### src/rtl/pipeline_pkg.sv
// Shared pipeline control types: hazard FSM states, register-zero constant
// and the bundle of per-stage flush controls.
package pipeline_pkg;

    typedef enum logic {
        RUN   = 1'b0,
        STALL = 1'b1
    } hcu_state_t;

    // x0 is hard-wired zero, so a load targeting it never creates a hazard.
    localparam logic [4:0] REG_ZERO = 5'd0;

    typedef struct packed {
        logic if_id;
        logic id_ex;
        logic ex_mem;
    } flush_ctl_t;

endpackage

### src/rtl/hazard_control_unit_sat_counter.sv
// Saturating up-counter used for the stall / flush statistics.
module sat_counter #(
    parameter int W = 16
) (
    input  logic         clk,
    input  logic         reset,
    input  logic         inc,
    output logic [W-1:0] count
);

    logic [W-1:0] r_count;

    // Count events, sticking at all-ones instead of wrapping.
    always_ff @(posedge clk or posedge reset) begin
        if (reset) begin
            r_count <= '0;
        end else if (inc && (r_count != {W{1'b1}})) begin
            r_count <= r_count + 1'b1;
        end
    end

    assign count = r_count;

endmodule

### src/rtl/hazard_control_unit.sv
// Stall/flush controller: holds the front end on load-use hazards for a
// programmable number of cycles, redirects and flushes on taken branches
// resolved in MEM, and keeps saturating stall / flush statistics.
module hazard_control_unit
    import pipeline_pkg::*;
#(
    parameter int LOAD_STALL_CYCLES = 2,
    parameter int CNT_W             = 16
) (
    input  logic             clk,
    input  logic             reset,
    input  logic [4:0]       IF_ID_RegisterRs1,
    input  logic [4:0]       IF_ID_RegisterRs2,
    input  logic             IF_ID_UsesRs1,
    input  logic             IF_ID_UsesRs2,
    input  logic             ID_EX_MemRead,
    input  logic [4:0]       ID_EX_RegisterRd,
    input  logic             EX_MEM_Branch,
    input  logic             EX_MEM_Zero,
    input  logic             MemBusy,
    output logic             PCWrite,
    output logic             PCSrc,
    output logic             IF_ID_Write,
    output logic             ID_EX_Bubble,
    output logic             IF_ID_Flush,
    output logic             ID_EX_Flush,
    output logic             EX_MEM_Flush,
    output logic [CNT_W-1:0] StallCycles,
    output logic [CNT_W-1:0] FlushEvents
);

    // Remaining bubbles after the one inserted on hazard detection.
    localparam logic [3:0] STALL_INIT = 4'(LOAD_STALL_CYCLES - 1);

    hcu_state_t r_state;
    hcu_state_t w_state_next;
    logic [3:0] r_remain;
    logic [3:0] w_remain_next;
    logic       w_hazard;
    logic       w_taken;
    logic       w_stall_inc;
    logic       w_flush_inc;
    flush_ctl_t w_flush;

    assign w_hazard = ID_EX_MemRead && (ID_EX_RegisterRd != REG_ZERO) &&
                      ((IF_ID_UsesRs1 && (ID_EX_RegisterRd == IF_ID_RegisterRs1)) ||
                       (IF_ID_UsesRs2 && (ID_EX_RegisterRd == IF_ID_RegisterRs2)));
    assign w_taken  = EX_MEM_Branch && EX_MEM_Zero;

    // State and bubble-count registers; reset discards any stall in progress.
    always_ff @(posedge clk or posedge reset) begin
        if (reset) begin
            r_state  <= RUN;
            r_remain <= 4'd0;
        end else begin
            r_state  <= w_state_next;
            r_remain <= w_remain_next;
        end
    end

    // Next-state: a memory freeze holds everything, a taken branch aborts stalls.
    always_comb begin
        w_state_next  = r_state;
        w_remain_next = r_remain;
        if (MemBusy) begin
            w_state_next  = r_state;
        end else if (w_taken) begin
            w_state_next  = RUN;
            w_remain_next = 4'd0;
        end else if (r_state == STALL) begin
            w_remain_next = r_remain - 4'd1;
            if (r_remain == 4'd1) begin
                w_state_next = RUN;
            end
        end else if (w_hazard && (LOAD_STALL_CYCLES > 1)) begin
            w_state_next  = STALL;
            w_remain_next = STALL_INIT;
        end
    end

    // Outputs in priority order: reset, freeze, redirect, stall, normal run.
    always_comb begin
        PCWrite      = 1'b0;
        PCSrc        = 1'b0;
        IF_ID_Write  = 1'b0;
        ID_EX_Bubble = 1'b0;
        w_flush      = '0;
        w_stall_inc  = 1'b0;
        w_flush_inc  = 1'b0;
        if (reset) begin
            ID_EX_Bubble = 1'b1;
        end else if (MemBusy) begin
            PCWrite      = 1'b0;
        end else if (w_taken) begin
            PCSrc        = 1'b1;
            PCWrite      = 1'b1;
            IF_ID_Write  = 1'b1;
            w_flush      = '{if_id: 1'b1, id_ex: 1'b1, ex_mem: 1'b1};
            w_flush_inc  = 1'b1;
        end else if ((r_state == STALL) || w_hazard) begin
            ID_EX_Bubble = 1'b1;
            w_stall_inc  = 1'b1;
        end else begin
            PCWrite      = 1'b1;
            IF_ID_Write  = 1'b1;
        end
    end

    assign IF_ID_Flush  = w_flush.if_id;
    assign ID_EX_Flush  = w_flush.id_ex;
    assign EX_MEM_Flush = w_flush.ex_mem;

    sat_counter #(.W(CNT_W)) u_stall_cnt (
        .clk   (clk),
        .reset (reset),
        .inc   (w_stall_inc),
        .count (StallCycles)
    );

    sat_counter #(.W(CNT_W)) u_flush_cnt (
        .clk   (clk),
        .reset (reset),
        .inc   (w_flush_inc),
        .count (FlushEvents)
    );

endmodule
### config.mk
export PLATFORM = asap7
export DESIGN_NAME = hazard_control_unit
export DESIGN_NICKNAME = d
export VERILOG_FILES = /design/src/rtl/pipeline_pkg.sv /design/src/rtl/hazard_control_unit_sat_counter.sv /design/src/rtl/hazard_control_unit.sv
export SDC_FILE = /design/constraint.sdc
export NUM_CORES = 1
export LEC_CHECK = 0
export ABC_AREA = 1
export BUFFER_PORTS_ARGS = -buffer_cell BUFx3_ASAP7_75t_R
export CAP_MARGIN = 5
export CORE_MARGIN = 1
export CORE_UTILIZATION = 30
export CORNER = TC
export DETAILED_ROUTE_END_ITERATION = 7
export MAX_ROUTING_LAYER = M5
export SLEW_MARGIN = 5
export SYNTH_ARGS = -nofsm -noshare
export SYNTH_HDL_FRONTEND = slang
export SYNTH_SLANG_ARGS = --single-unit
### constraint.sdc
# times in ps, capacitances in fF
create_clock -name clk -period 370 [get_ports clk]
set_input_delay 74 -clock clk [delete_from_list [all_inputs] [get_ports clk]]
set_output_delay 74 -clock clk [all_outputs]
set_load 2 [all_outputs]
Yosys cells after proc, flatten, opt, wreduce, memory -nomap -nowiden
Index checks and enable logic that the tools add are counted.
- reductions and logical operators: 12
- multiplexer cells: 22
- bitwise gates (word level): 1
- add/sub/neg operators: 3
- equal/unequal tests: 5
- operator list (operator ; number):
    adder 16 x 1 -> 16 bit, second input constant ; 2
    != test 16 bit, second input constant ; 2
    2-to-1 mux 1 bit ; 16
    2-to-1 mux 4 bit ; 3
    == test 5 bit ; 2
    2-to-1 mux 3 bit ; 3
    logical AND 1 bit ; 7
    nonzero test 5 bit ; 1
    == test 4 x 1 -> 1 bit, second input constant ; 1
    subtractor 4 x 1 -> 4 bit, second input constant ; 1
    nonzero test 3 bit ; 1
    logical OR 1 bit ; 2
    AND reduction 2 bit ; 1
    NOT 1 bit ; 1
- bits of input ports: 23
- output and inout bits: 39
- register bits: 37
- word-level logic and storage cells: 47

Longest topological paths before layout
Gate-level depths: netlist of run 1.
- word-level depth: 10
- depth in mapped cells: 10
- gate-level depth less buffers: 10

By module
Synthesis of run 1 repeated with hierarchy kept, for this count alone.
- cells, all modules: 328
- area, all modules: 44.104 um2
- by module, submodules not included (module ; area an instance (um2) ; seq. area each (um2) ; times used ; cells an instance):
    sat_counter ; 17.029 ; 6.065 ; 2 ; 123
    hazard_control_unit ; 10.046 ; 1.895 ; 1 ; 82

Worst setup path after synthesis of run 1
Ideal clock, no wire load.
- kind: input port to output port
- from: input port IF_ID_RegisterRs2[0]
- to: output port PCWrite
- arrival time: 237.3 ps
- data required time: 296.0 ps
- slack: 58.7 ps
- stages: 8
- buffers on the path: 1
- cells stage by stage: XOR2x2 -> NOR2x1 -> NAND2x1 -> NOR2x1 -> OAI21x1 -> AOI21x1 -> NOR2x1 -> BUFx2
- longest elaborated chain between the ends: 9
- RTL lines (element ; RTL line ; RTL):
    start: declaration ; hazard_control_unit.sv:13 ; input logic [4:0] IF_ID_RegisterRs2,
    == test 5 bit ; hazard_control_unit.sv:47 ; (IF_ID_UsesRs2 && (ID_EX_RegisterRd == IF_ID_RegisterRs2)));
    logical AND 1 bit ; hazard_control_unit.sv:47 ;
    logical OR 1 bit ; hazard_control_unit.sv:46 ; ((IF_ID_UsesRs1 && (ID_EX_RegisterRd == IF_ID_RegisterRs1)) ||
    logical AND 1 bit ; hazard_control_unit.sv:45 ; assign w_hazard = ID_EX_MemRead && (ID_EX_RegisterRd != REG_ZERO) &&
    logical OR 1 bit ; hazard_control_unit.sv:100 ; end else if ((r_state == STALL) || w_hazard) begin
    2-to-1 mux 1 bit (4 in a row) ; n/a ;
    end: declaration ; hazard_control_unit.sv:21 ; output logic PCWrite,
No other way between the ends.

Worst setup path in the final report of run 1
- from: input port ID_EX_RegisterRd[0]
- to: output port IF_ID_Write
- longest elaborated chain between the ends: 9
- elaborated cells between the ends (all ways): 13
- those cells by class: 2 x eq/ne; 4 x mux; 7 x reduce/logical
- RTL lines (element ; RTL line ; RTL):
    start: declaration ; hazard_control_unit.sv:17 ; input logic [4:0] ID_EX_RegisterRd,
    == test 5 bit (on tied branches) ; hazard_control_unit.sv:46, hazard_control_unit.sv:47 ;
    logical AND 1 bit (on tied branches) ; hazard_control_unit.sv:46, hazard_control_unit.sv:47 ;
    logical OR 1 bit ; hazard_control_unit.sv:46 ;
    logical AND 1 bit * ; hazard_control_unit.sv:45 ;
    logical OR 1 bit * ; hazard_control_unit.sv:100 ;
    2-to-1 mux 1 bit * ; hazard_control_unit.sv:100 ;
    2-to-1 mux 1 bit * ; hazard_control_unit.sv:94 ; end else if (w_taken) begin
    2-to-1 mux 1 bit * ; hazard_control_unit.sv:92 ; end else if (MemBusy) begin
    2-to-1 mux 1 bit * ; hazard_control_unit.sv:90 ; if (reset) begin
    end: declaration ; hazard_control_unit.sv:23 ; output logic IF_ID_Write,
Mark *: on every way between the ends. The rest lies on a longest branch, timed or not.

==> results.py, run 1 <==
metrics = {
    "outcome": {
        "outcome": "finished, final reports clean",
    },
    "routing": {
        "top_layer": "M5",
        "route.m4.wl_um": 52,
        "wl_m3_um": 332,
        "drt_wl_total_um": 694,
        "m2_length_um": 279,
        "vias": 2569,
        "first_pass_iters": 2,
        "ant_nets": 0,
        "routedWlPerCell_um": 1.46,
        "drt_iter0_markers": 38,
        "drc_errors": 0,
        "routed_via_density": 5.42,
    },
    "global_route": {
        "grt_max_degree": 38,
        "grt_use_total": 0.0644,
        "grt_pass1_wl_um": 1170,
        "overflow": 0,
        "grt_pass1_vias": 2557,
    },
    "sta": {
        "layout_setup_ws_ps": 37.3,
        "worst_pin_slew_ps": 114,
        "fmax_mhz": 3010,
        "clock_skew_ps": 3.78,
        "fin_crit_sh": 0.899,
        "drv_slew": 0,
        "setup_tns_ps": 0,
        "relSlewSlack": 0.645,
        "rsz0062_at_grt": "false",
        "hold_viol_final": 0,
        "setup_viol": 0,
        "period_needed_ps": 333,
    },
    "clock_network": {
        "clockBufferDepth": 2,
        "hold_buffers": 0,
        "clock-sinks": 37,
        "clkTransAtPathRegs_ps": 21,
        "post-cts-setup-buffer-count": 0,
        "root_buffer": "BUFx4",
        "cts_tree": "done",
        "cts.repair.resized": 0,
        "insertion_delay_ps": 56,
        "cts_buffers": 5,
        "htree_levels": 2,
    },
    "final_layout": {
        "register_area_um2": 14.0,
        "final_common_cell": "BUFx3",
        "final_cells": 474,
        "drive_gt1_frac": 0.387,
        "fillers": 626,
        "area_delta_synth_final_pct": 23.7,
        "finalNetCount": 412,
        "n_antenna_cell": 0,
        "final_cell_mix": "BUFx3, OAI21x1, INVx1",
        "multiInputGateArea_um2": 22.4,
    },
    "setup_path": {
        "cp_num_buf_inv": 2,
        "r2r_setup_slack_ps": 46,
        "max_stage_delay_ps": 34,
        "crit_path_end": "IF_ID_Write",
        "path_depth": 9,
        "rr_startpoint": "u_stall_cnt.count[0]",
        "cp-end-kind": "output pin",
        "cp_max_fo": 4,
        "worstPathArrival_ps": 259,
        "rr_worst_depth": 8,
        "startpoint_type": "input pin",
        "cp_top_family": "simple AND/OR/NAND/NOR gates",
        "crit_slowest_cell": "XOR2x2",
        "crit_chain": "BUFx3 > XOR2x2 > NOR2x1 > NAND2x1 > NOR2x1 > OAI21x1 > AOI21x1 > NOR2x1 > BUFx3",
        "worst_path_most_repeated_cell": "NOR2x1",
        "required_ps": 296,
        "critPathKind": "input pin to output pin",
        "r2r-end": "u_stall_cnt.count[8]",
        "crit_path_start": "ID_EX_RegisterRd[0]",
    },
    "yosys": {
        "syn_area_um2": 40.2,
        "synth_area_per_cell_um2": 0.138,
        "ys_seq_elements": 37,
        "syn_inst": 291,
        "ys_seq_area_frac": 0.349,
        "synth.distinct_cells": 30,
        "yosysWarnings": 1,
    },
    "placed_design": {
        "place_ws_ps": 34.8,
        "port_buffers": 61,
        "hpwl_um": 566,
        "gp_congestion": 0.527,
        "dp_cells": 466,
    },
    "power_and_ir_drop": {
        "power_density_nw_per_um2": 8540,
        "ir_drop_mv": 2.10,
        "p_leak_uw": 0.0409,
    },
    "floorplanning": {
        "core_area_um2": 130,
        "rows": 42,
        "dieArea_um2": 184,
        "die_x_um": 13.6,
        "start_util": 0.308,
        "ioPinCount": 62,
        "fp.dieH_um": 13.6,
    },
    "hold_path": {
        "hold_class": "input pin to register",
    },
    "run": {
        "max_cap_violations": 0,
    },
}
-- sequential cells by signal, indices dropped and copies added (netlist names) --
register,count
r_remain,4
r_state,1
u_stall_cnt.count,16
u_flush_cnt.count,16
-- cell type report --
cell class / instances / area share
Sequential cell: 37 / 0.282
Clock buffer: 8 / 0.0199
Timing Repair Buffer: 64 / 0.114
Multi-Input combinational cell: 190 / 0.450
Tie cell: 37 / 0.0326
Tap cell: 84 / 0.0493
Inverter: 54 / 0.0519
-- kinds of logic after synthesis --
group / share of synthesized area
AND/OR/NAND/NOR: 0.230
buffers and inverters: 0.0926
AO/OA/AOI/OAI: 0.171
XOR/XNOR: 0.156
flip-flops: 0.349
other: 0.00109
-- power breakdown --
group / switching, µW / internal [µW]
Combinational: 89.0 / 92.5
Clock: 38.8 / 49.6
Sequential: 29.4 / 125
-- synthesized netlist by cell type (all sizes together) --
cell type,number,share of area
OR3,2,0.0044
NAND2,38,0.091
OAI21,44,0.13
OR4,1,0.0029
AND4,3,0.0087
XNOR2,7,0.028
TIEHI,1,0.0011
INV,54,0.064
AND3,6,0.013
XOR2,32,0.13
DFFASRHQN,37,0.35
BUF,9,0.028
NOR2,28,0.067
NAND3,5,0.023
OA21,7,0.018
AND2,6,0.015
AO21,5,0.011
AOI21,5,0.015
NOR3,1,0.0040
-- stage by stage --
stage | util | power, µW | instance area, µm² | hold WS (ps)
detailed placement | 0.373 | 341 | 48.7 | 55.2
finish | 0.381 | 424 | 49.7 | 38.9
floorplan | - | 288 | 41.7 | 53.7
global placement | 0.373 | 340 | 48.7 | 55.0
CTS | 0.381 | 430 | 49.7 | 37.5
global route | 0.381 | 443 | 49.7 | 37.4
-- metal layers --
layer / global-route usage / vias to the layer above
M2: 0.109 / 1385
M6: - / 0
M3: 0.0986 / 101
M4: 0.0176 / 35
M5: 0.0158 / 0
M7: - / -
M1: - / 1048
-- worst register-to-register path, stage delays in order (launching register included) --
cell and delay [ps]:
DFFASRHQNx1 82, NOR2x2 29, NAND3x2 19, NOR2x2 20, AND4x2 51, NAND2x2 21, NOR2x2 47, OAI21x1 25
OAI21x1 11
-- worst min-delay path by stage --
stage	start	to	depth (start not counted)
after detailed placement	u_flush_cnt.count[15]	u_flush_cnt.count[15]	1
after global placement	u_flush_cnt.count[15]	u_flush_cnt.count[15]	1
final	MemBusy	r_state	2
after global routing	MemBusy	r_state	2
after CTS	MemBusy	r_state	2
after floorplan	u_flush_cnt.count[15]	u_flush_cnt.count[15]	1
Note: power is estimated with default switching activity, not from simulation.
==> run 2: changes to the inputs <==
--- a/config.mk
+++ b/config.mk
@@ -13,5 +13,5 @@
 export CORNER = TC
 export DETAILED_ROUTE_END_ITERATION = 7
-export MAX_ROUTING_LAYER = M5
+export RECOVER_POWER = 50
 export SLEW_MARGIN = 5
 export SYNTH_ARGS = -nofsm -noshare
==> constraint.sdc (replaced) <==
# times in ps, capacitances in fF
create_clock -name clk -period 370 [get_ports clk]
set_input_delay 37 -clock clk [delete_from_list [all_inputs] [get_ports clk]]
set_output_delay 37 -clock clk [all_outputs]
set_load 2 [all_outputs]
==> results.py, run 2 (synthesis gave the netlist of run 1 again) <==
metrics = {
    "global_route": {
        "grt-busiest-layer": "M3",
        "grt_pass1_wl_um": 1140,
        "use_m3": 0.0981,
        "overflow": 0,
        "grt_pass1_vias": 2552,
        "grt_max_degree": 38,
        "grt_use_total": 0.0482,
        "grt_util_m4": 0.0253,
        "grt_use_m2": 0.0952,
    },
    "sta": {
        "relSlewSlack": 0.464,
        "rsz0062_at_grt": "false",
        "worst_pin_slew_ps": 171,
        "hold_viol_final": 0,
        "fmax_mhz": 3160,
        "fin_crit_sh": 0.857,
        "clock_skew_ps": 3.51,
        "period_needed_ps": 317,
        "setup_tns_ps": 0,
        "setup_viol": 0,
        "drv_slew": 0,
    },
    "clock_network": {
        "hold_buffers": 1,
        "root_buffer": "BUFx4",
        "clock-sinks": 37,
        "cts_buffers": 5,
        "clockBufferDepth": 2,
        "htree_levels": 2,
        "cts_tree": "done",
        "clkTransAtPathRegs_ps": 22,
        "insertion_delay_ps": 56,
        "post-cts-setup-buffer-count": 0,
        "cts.repair.resized": 0,
    },
    "floorplanning": {
        "rows": 42,
        "die_x_um": 13.6,
        "fp.dieH_um": 13.6,
        "core_area_um2": 130,
        "ioPinCount": 62,
        "start_util": 0.308,
        "dieArea_um2": 184,
    },
    "final_layout": {
        "finalNetCount": 413,
        "final_common_cell": "BUFx3",
        "area_delta_synth_final_pct": 23.2,
        "final_cell_mix": "BUFx3, INVx1, OAI21x1",
        "post-route-util": 0.379,
        "drive_gt1_frac": 0.376,
        "final_cells": 475,
        "register_area_um2": 14.0,
        "multiInputGateArea_um2": 22.4,
        "n_antenna_cell": 0,
        "fillers": 664,
    },
    "power_and_ir_drop": {
        "p_leak_uw": 0.0399,
        "power_density_nw_per_um2": 8570,
        "ir_drop_mv": 1.99,
        "power.total_uw": 424,
    },
    "routing": {
        "ant_nets": 0,
        "drt_wl_total_um": 682,
        "drt_iter0_markers": 32,
        "routedWlPerCell_um": 1.44,
        "drc_errors": 0,
        "first_pass_iters": 3,
        "routed_via_density": 5.45,
        "vias": 2588,
    },
    "outcome": {
        "outcome": "finished, final reports clean",
    },
    "setup_path": {
        "rr_worst_depth": 8,
        "crit_path_start": "u_stall_cnt.count[0]",
        "rr_startpoint": "u_stall_cnt.count[0]",
        "crit_path_end": "u_stall_cnt.count[9]",
        "required_ps": 407,
        "r2r-end": "u_stall_cnt.count[9]",
        "r2r_setup_slack_ps": 53,
        "worstPathArrival_ps": 354,
        "startpoint_type": "register",
        "cp-end-kind": "register",
        "critPathKind": "register to register",
        "cp_max_fo": 14,
    },
    "placed_design": {
        "port_buffers": 61,
        "hpwl_um": 554,
        "dp_cells": 466,
        "gp_congestion": 0.513,
    },
    "hold_path": {
        "hold_class": "input pin to register",
    },
    "run": {
        "max_cap_violations": 0,
    },
}
run 2: worst min-delay path by stage:
stage	cells after the start	end	from
2_1_floorplan	2	r_state	MemBusy
3_3_place_gp	1	u_flush_cnt.count[15]	u_flush_cnt.count[15]
3_5_place_dp	1	u_flush_cnt.count[15]	u_flush_cnt.count[15]
4_1_cts	3	r_state	MemBusy
5_1_grt	3	r_state	MemBusy
6_report	3	r_state	MemBusy
run 2: power by group:
group | leakage, µW | total, µW | internal [µW] | switching (µW)
registers | 0.00605 | 153 | 125 | 28.3
clock network | 0.00138 | 93.6 | 53.7 | 39.9
logic | 0.0324 | 178 | 89.3 | 88.2
run 2: metal layers:
layer	wire, µm	share of wire	vias up
M1	-	-	1049
M2	261	0.38	1405
M3	331	0.49	100
M4	62	0.091	34
M5	26	0.038	0
M6	0	0	0
M7	0	0	-
run 2: area by class of cell:
cell class | count | area share
clock buffer | 8 | 0.0215
inverter | 54 | 0.0507
multi-input combinational | 190 | 0.452
sequential | 37 | 0.283
tap | 84 | 0.0495
tie | 37 | 0.0327
timing repair buffer | 65 | 0.110
run 2: critical path: stages (launching register included):
cell and delay [ps]:
DFFASRHQNx1 81, NOR2x2 28, NAND3x2 19, NOR2x2 20
AND4x2 50, NAND2x2 19, NOR2x2 45, OAI21x1 20
OAI21x1 10
run 2: metrics by stage:
step	setup WS [ps]	cell area, µm²	hold slack (ps)
floorplan	69.3	41.7	53.0
global placement	55.2	48.7	55.3
detailed placement	50.6	48.7	55.9
CTS	53.2	49.8	15.3
global route	39.0	49.5	24.3
finish	53.1	49.5	23.1
==> run 3: changes to the inputs <==
--- a/config.mk
+++ b/config.mk
@@ -7,10 +7,9 @@
 export LEC_CHECK = 0
 export ABC_AREA = 1
-export BUFFER_PORTS_ARGS = -buffer_cell BUFx3_ASAP7_75t_R
-export CAP_MARGIN = 5
 export CORE_MARGIN = 1
 export CORE_UTILIZATION = 30
 export CORNER = TC
 export DETAILED_ROUTE_END_ITERATION = 7
+export DONT_BUFFER_PORTS = 1
 export RECOVER_POWER = 50
 export SLEW_MARGIN = 5
==> constraint.sdc (replaced) <==
# times in ps, capacitances in fF
create_clock -name clk -period 370 [get_ports clk]
set_input_delay 55.5 -clock clk [delete_from_list [all_inputs] [get_ports clk]]
set_output_delay 55.5 -clock clk [all_outputs]
set_load 2 [all_outputs]
==> results.py, run 3 (synthesis gave the netlist of run 1 again) <==
metrics = {
    "clock_network": {
        "cts.repair.resized": 0,
        "cts_buffers": 5,
        "clockBufferDepth": 2,
        "clock-sinks": 37,
        "root_buffer": "BUFx4",
        "cts_tree": "done",
        "insertion_delay_ps": 56,
        "hold_buffers": 2,
        "post-cts-setup-buffer-count": 0,
        "clkTransAtPathRegs_ps": 23,
        "htree_levels": 2,
    },
    "sta": {
        "fmax_mhz": 3100,
        "clock_skew_ps": 3.83,
        "fin_crit_sh": 0.873,
        "whs_ps": 3.44,
        "setup_viol": 0,
        "setup_tns_ps": 0,
        "rsz0062_at_grt": "false",
        "hold_viol_final": 0,
        "period_needed_ps": 323,
        "relSlewSlack": 0.486,
        "worst_pin_slew_ps": 164,
        "drv_slew": 0,
    },
    "final_layout": {
        "post-route-util": 0.340,
        "multiInputGateArea_um2": 22.3,
        "n_antenna_cell": 0,
        "final_cell_mix": "INVx1, OAI21x1, DFFASRHQNx1, TIEHIx1, NAND2x1",
        "fillers": 644,
        "finalNetCount": 353,
        "drive_gt1_frac": 0.266,
        "area_delta_synth_final_pct": 10.3,
        "final_cells": 415,
        "final_common_cell": "INVx1",
        "register_area_um2": 14.0,
        "final_cell_area_um2": 44.3,
    },
    "placed_design": {
        "hpwl_um": 531,
        "placed_area_um2": 43.3,
        "gp_congestion": 0.518,
        "dp_cells": 405,
        "port_buffers": 0,
    },
    "run": {
        "max_cap_violations": 0,
    },
    "power_and_ir_drop": {
        "p_leak_uw": 0.0317,
        "power_frac_comb": 0.367,
        "ir_drop_mv": 2.34,
        "p_clk_frac": 0.235,
        "seq_power_share": 0.399,
        "p_sw_uw": 149,
        "power_density_nw_per_um2": 8690,
        "power.internal_uw": 236,
        "swShare": 0.387,
    },
    "floorplanning": {
        "start_util": 0.308,
        "dieArea_um2": 184,
        "rows": 42,
        "die_x_um": 13.6,
        "fp.dieH_um": 13.6,
        "ioPinCount": 62,
        "core_area_um2": 130,
    },
    "routing": {
        "first_pass_iters": 2,
        "vias": 2344,
        "routedWlPerCell_um": 1.65,
        "ant_nets": 0,
        "drt_iter0_markers": 48,
        "routed_via_density": 5.65,
        "drc_errors": 0,
        "drt_wl_total_um": 684,
    },
    "setup_path": {
        "max_stage_delay_ps": 82,
        "worstPathArrival_ps": 360,
        "cp_max_fo": 14,
        "required_ps": 407,
        "critPathKind": "register to register",
        "cp_top_family": "simple AND/OR/NAND/NOR gates",
        "crit_slowest_cell": "DFFASRHQNx1",
        "cp_num_buf_inv": 0,
        "crit_chain": "NOR2x2 > NAND3x2 > NOR2x2 > AND4x2 > NAND2x2 > NOR2x2 > OAI21x1 > OAI21x1",
        "cp-end-kind": "register",
        "startpoint_type": "register",
        "worst_path_most_repeated_cell": "NOR2x2",
    },
    "hold_path": {
        "hold_class": "input pin to register",
    },
    "global_route": {
        "grt_pass1_vias": 2297,
        "grt_max_degree": 38,
        "overflow": 0,
        "grt_use_total": 0.0479,
        "grt_pass1_wl_um": 1110,
    },
    "outcome": {
        "outcome": "finished, final reports clean",
    },
}
run 3: cell count changes in the layout (fill, tap and decap cells not counted):
cell    previous run  this run
BUFx3             49         2
BUFx2             16         4
BUFx8              2         0
AND2x2             5         6
AND2x6             1         0
BUFx10             1         2
INVx1             47        46
INVx2              5         6
run 3: final cells by class:
cell class	instances	area share
repair buffers	5	0.00889
inverters	54	0.0569
well taps	84	0.0553
clock buffers	8	0.0224
tie cells	37	0.0365
multi-input cells	190	0.503
flip-flops and latches	37	0.317
run 3: routing by layer:
layer	global-route usage	routed length [µm]	up-vias
M1	-	-	930
M6	0	0	0
M3	0.0933	326	104
M7	0	0	-
M2	0.0975	251	1272
M5	0.0158	28	0
M4	0.0290	79	38
run 3: final timing paths:
path | cells past startpoint | slack (ps) | to | from
worst min register to register | 1 | 55 | u_flush_cnt.count[8] | u_flush_cnt.count[8]
min in group asynchronous | 2 | 40 | u_flush_cnt.count[13] | reset
max in group asynchronous | 2 | 293 | r_remain[3] | reset
worst min-delay path | 2 | 3 | r_state | MemBusy
worst max register to register | 8 | 47 | u_stall_cnt.count[5] | u_stall_cnt.count[0]
worst max-delay path | 8 | 47 | u_stall_cnt.count[5] | u_stall_cnt.count[0]
run 3: metrics by stage:
| step | worst slack (ps) | total power [µW] |
|---|---|---|
| after floorplan | 69.3 | 288 |
| after global placement | 50.2 | 299 |
| after detailed placement | 46.3 | 300 |
| after CTS | 48.1 | 392 |
| after global routing | 33.0 | 403 |
| final | 47.2 | 385 |
run 3: power groups by stage:
stage | Clock (µW) | Combinational (µW) | Sequential [µW]
6_report | 90.4 | 141 | 153
3_3_place_gp | 0 | 142 | 157
5_1_grt | 97.4 | 149 | 156
2_1_floorplan | 0 | 134 | 154
3_5_place_dp | 0 | 142 | 158
4_1_cts | 93.4 | 144 | 155
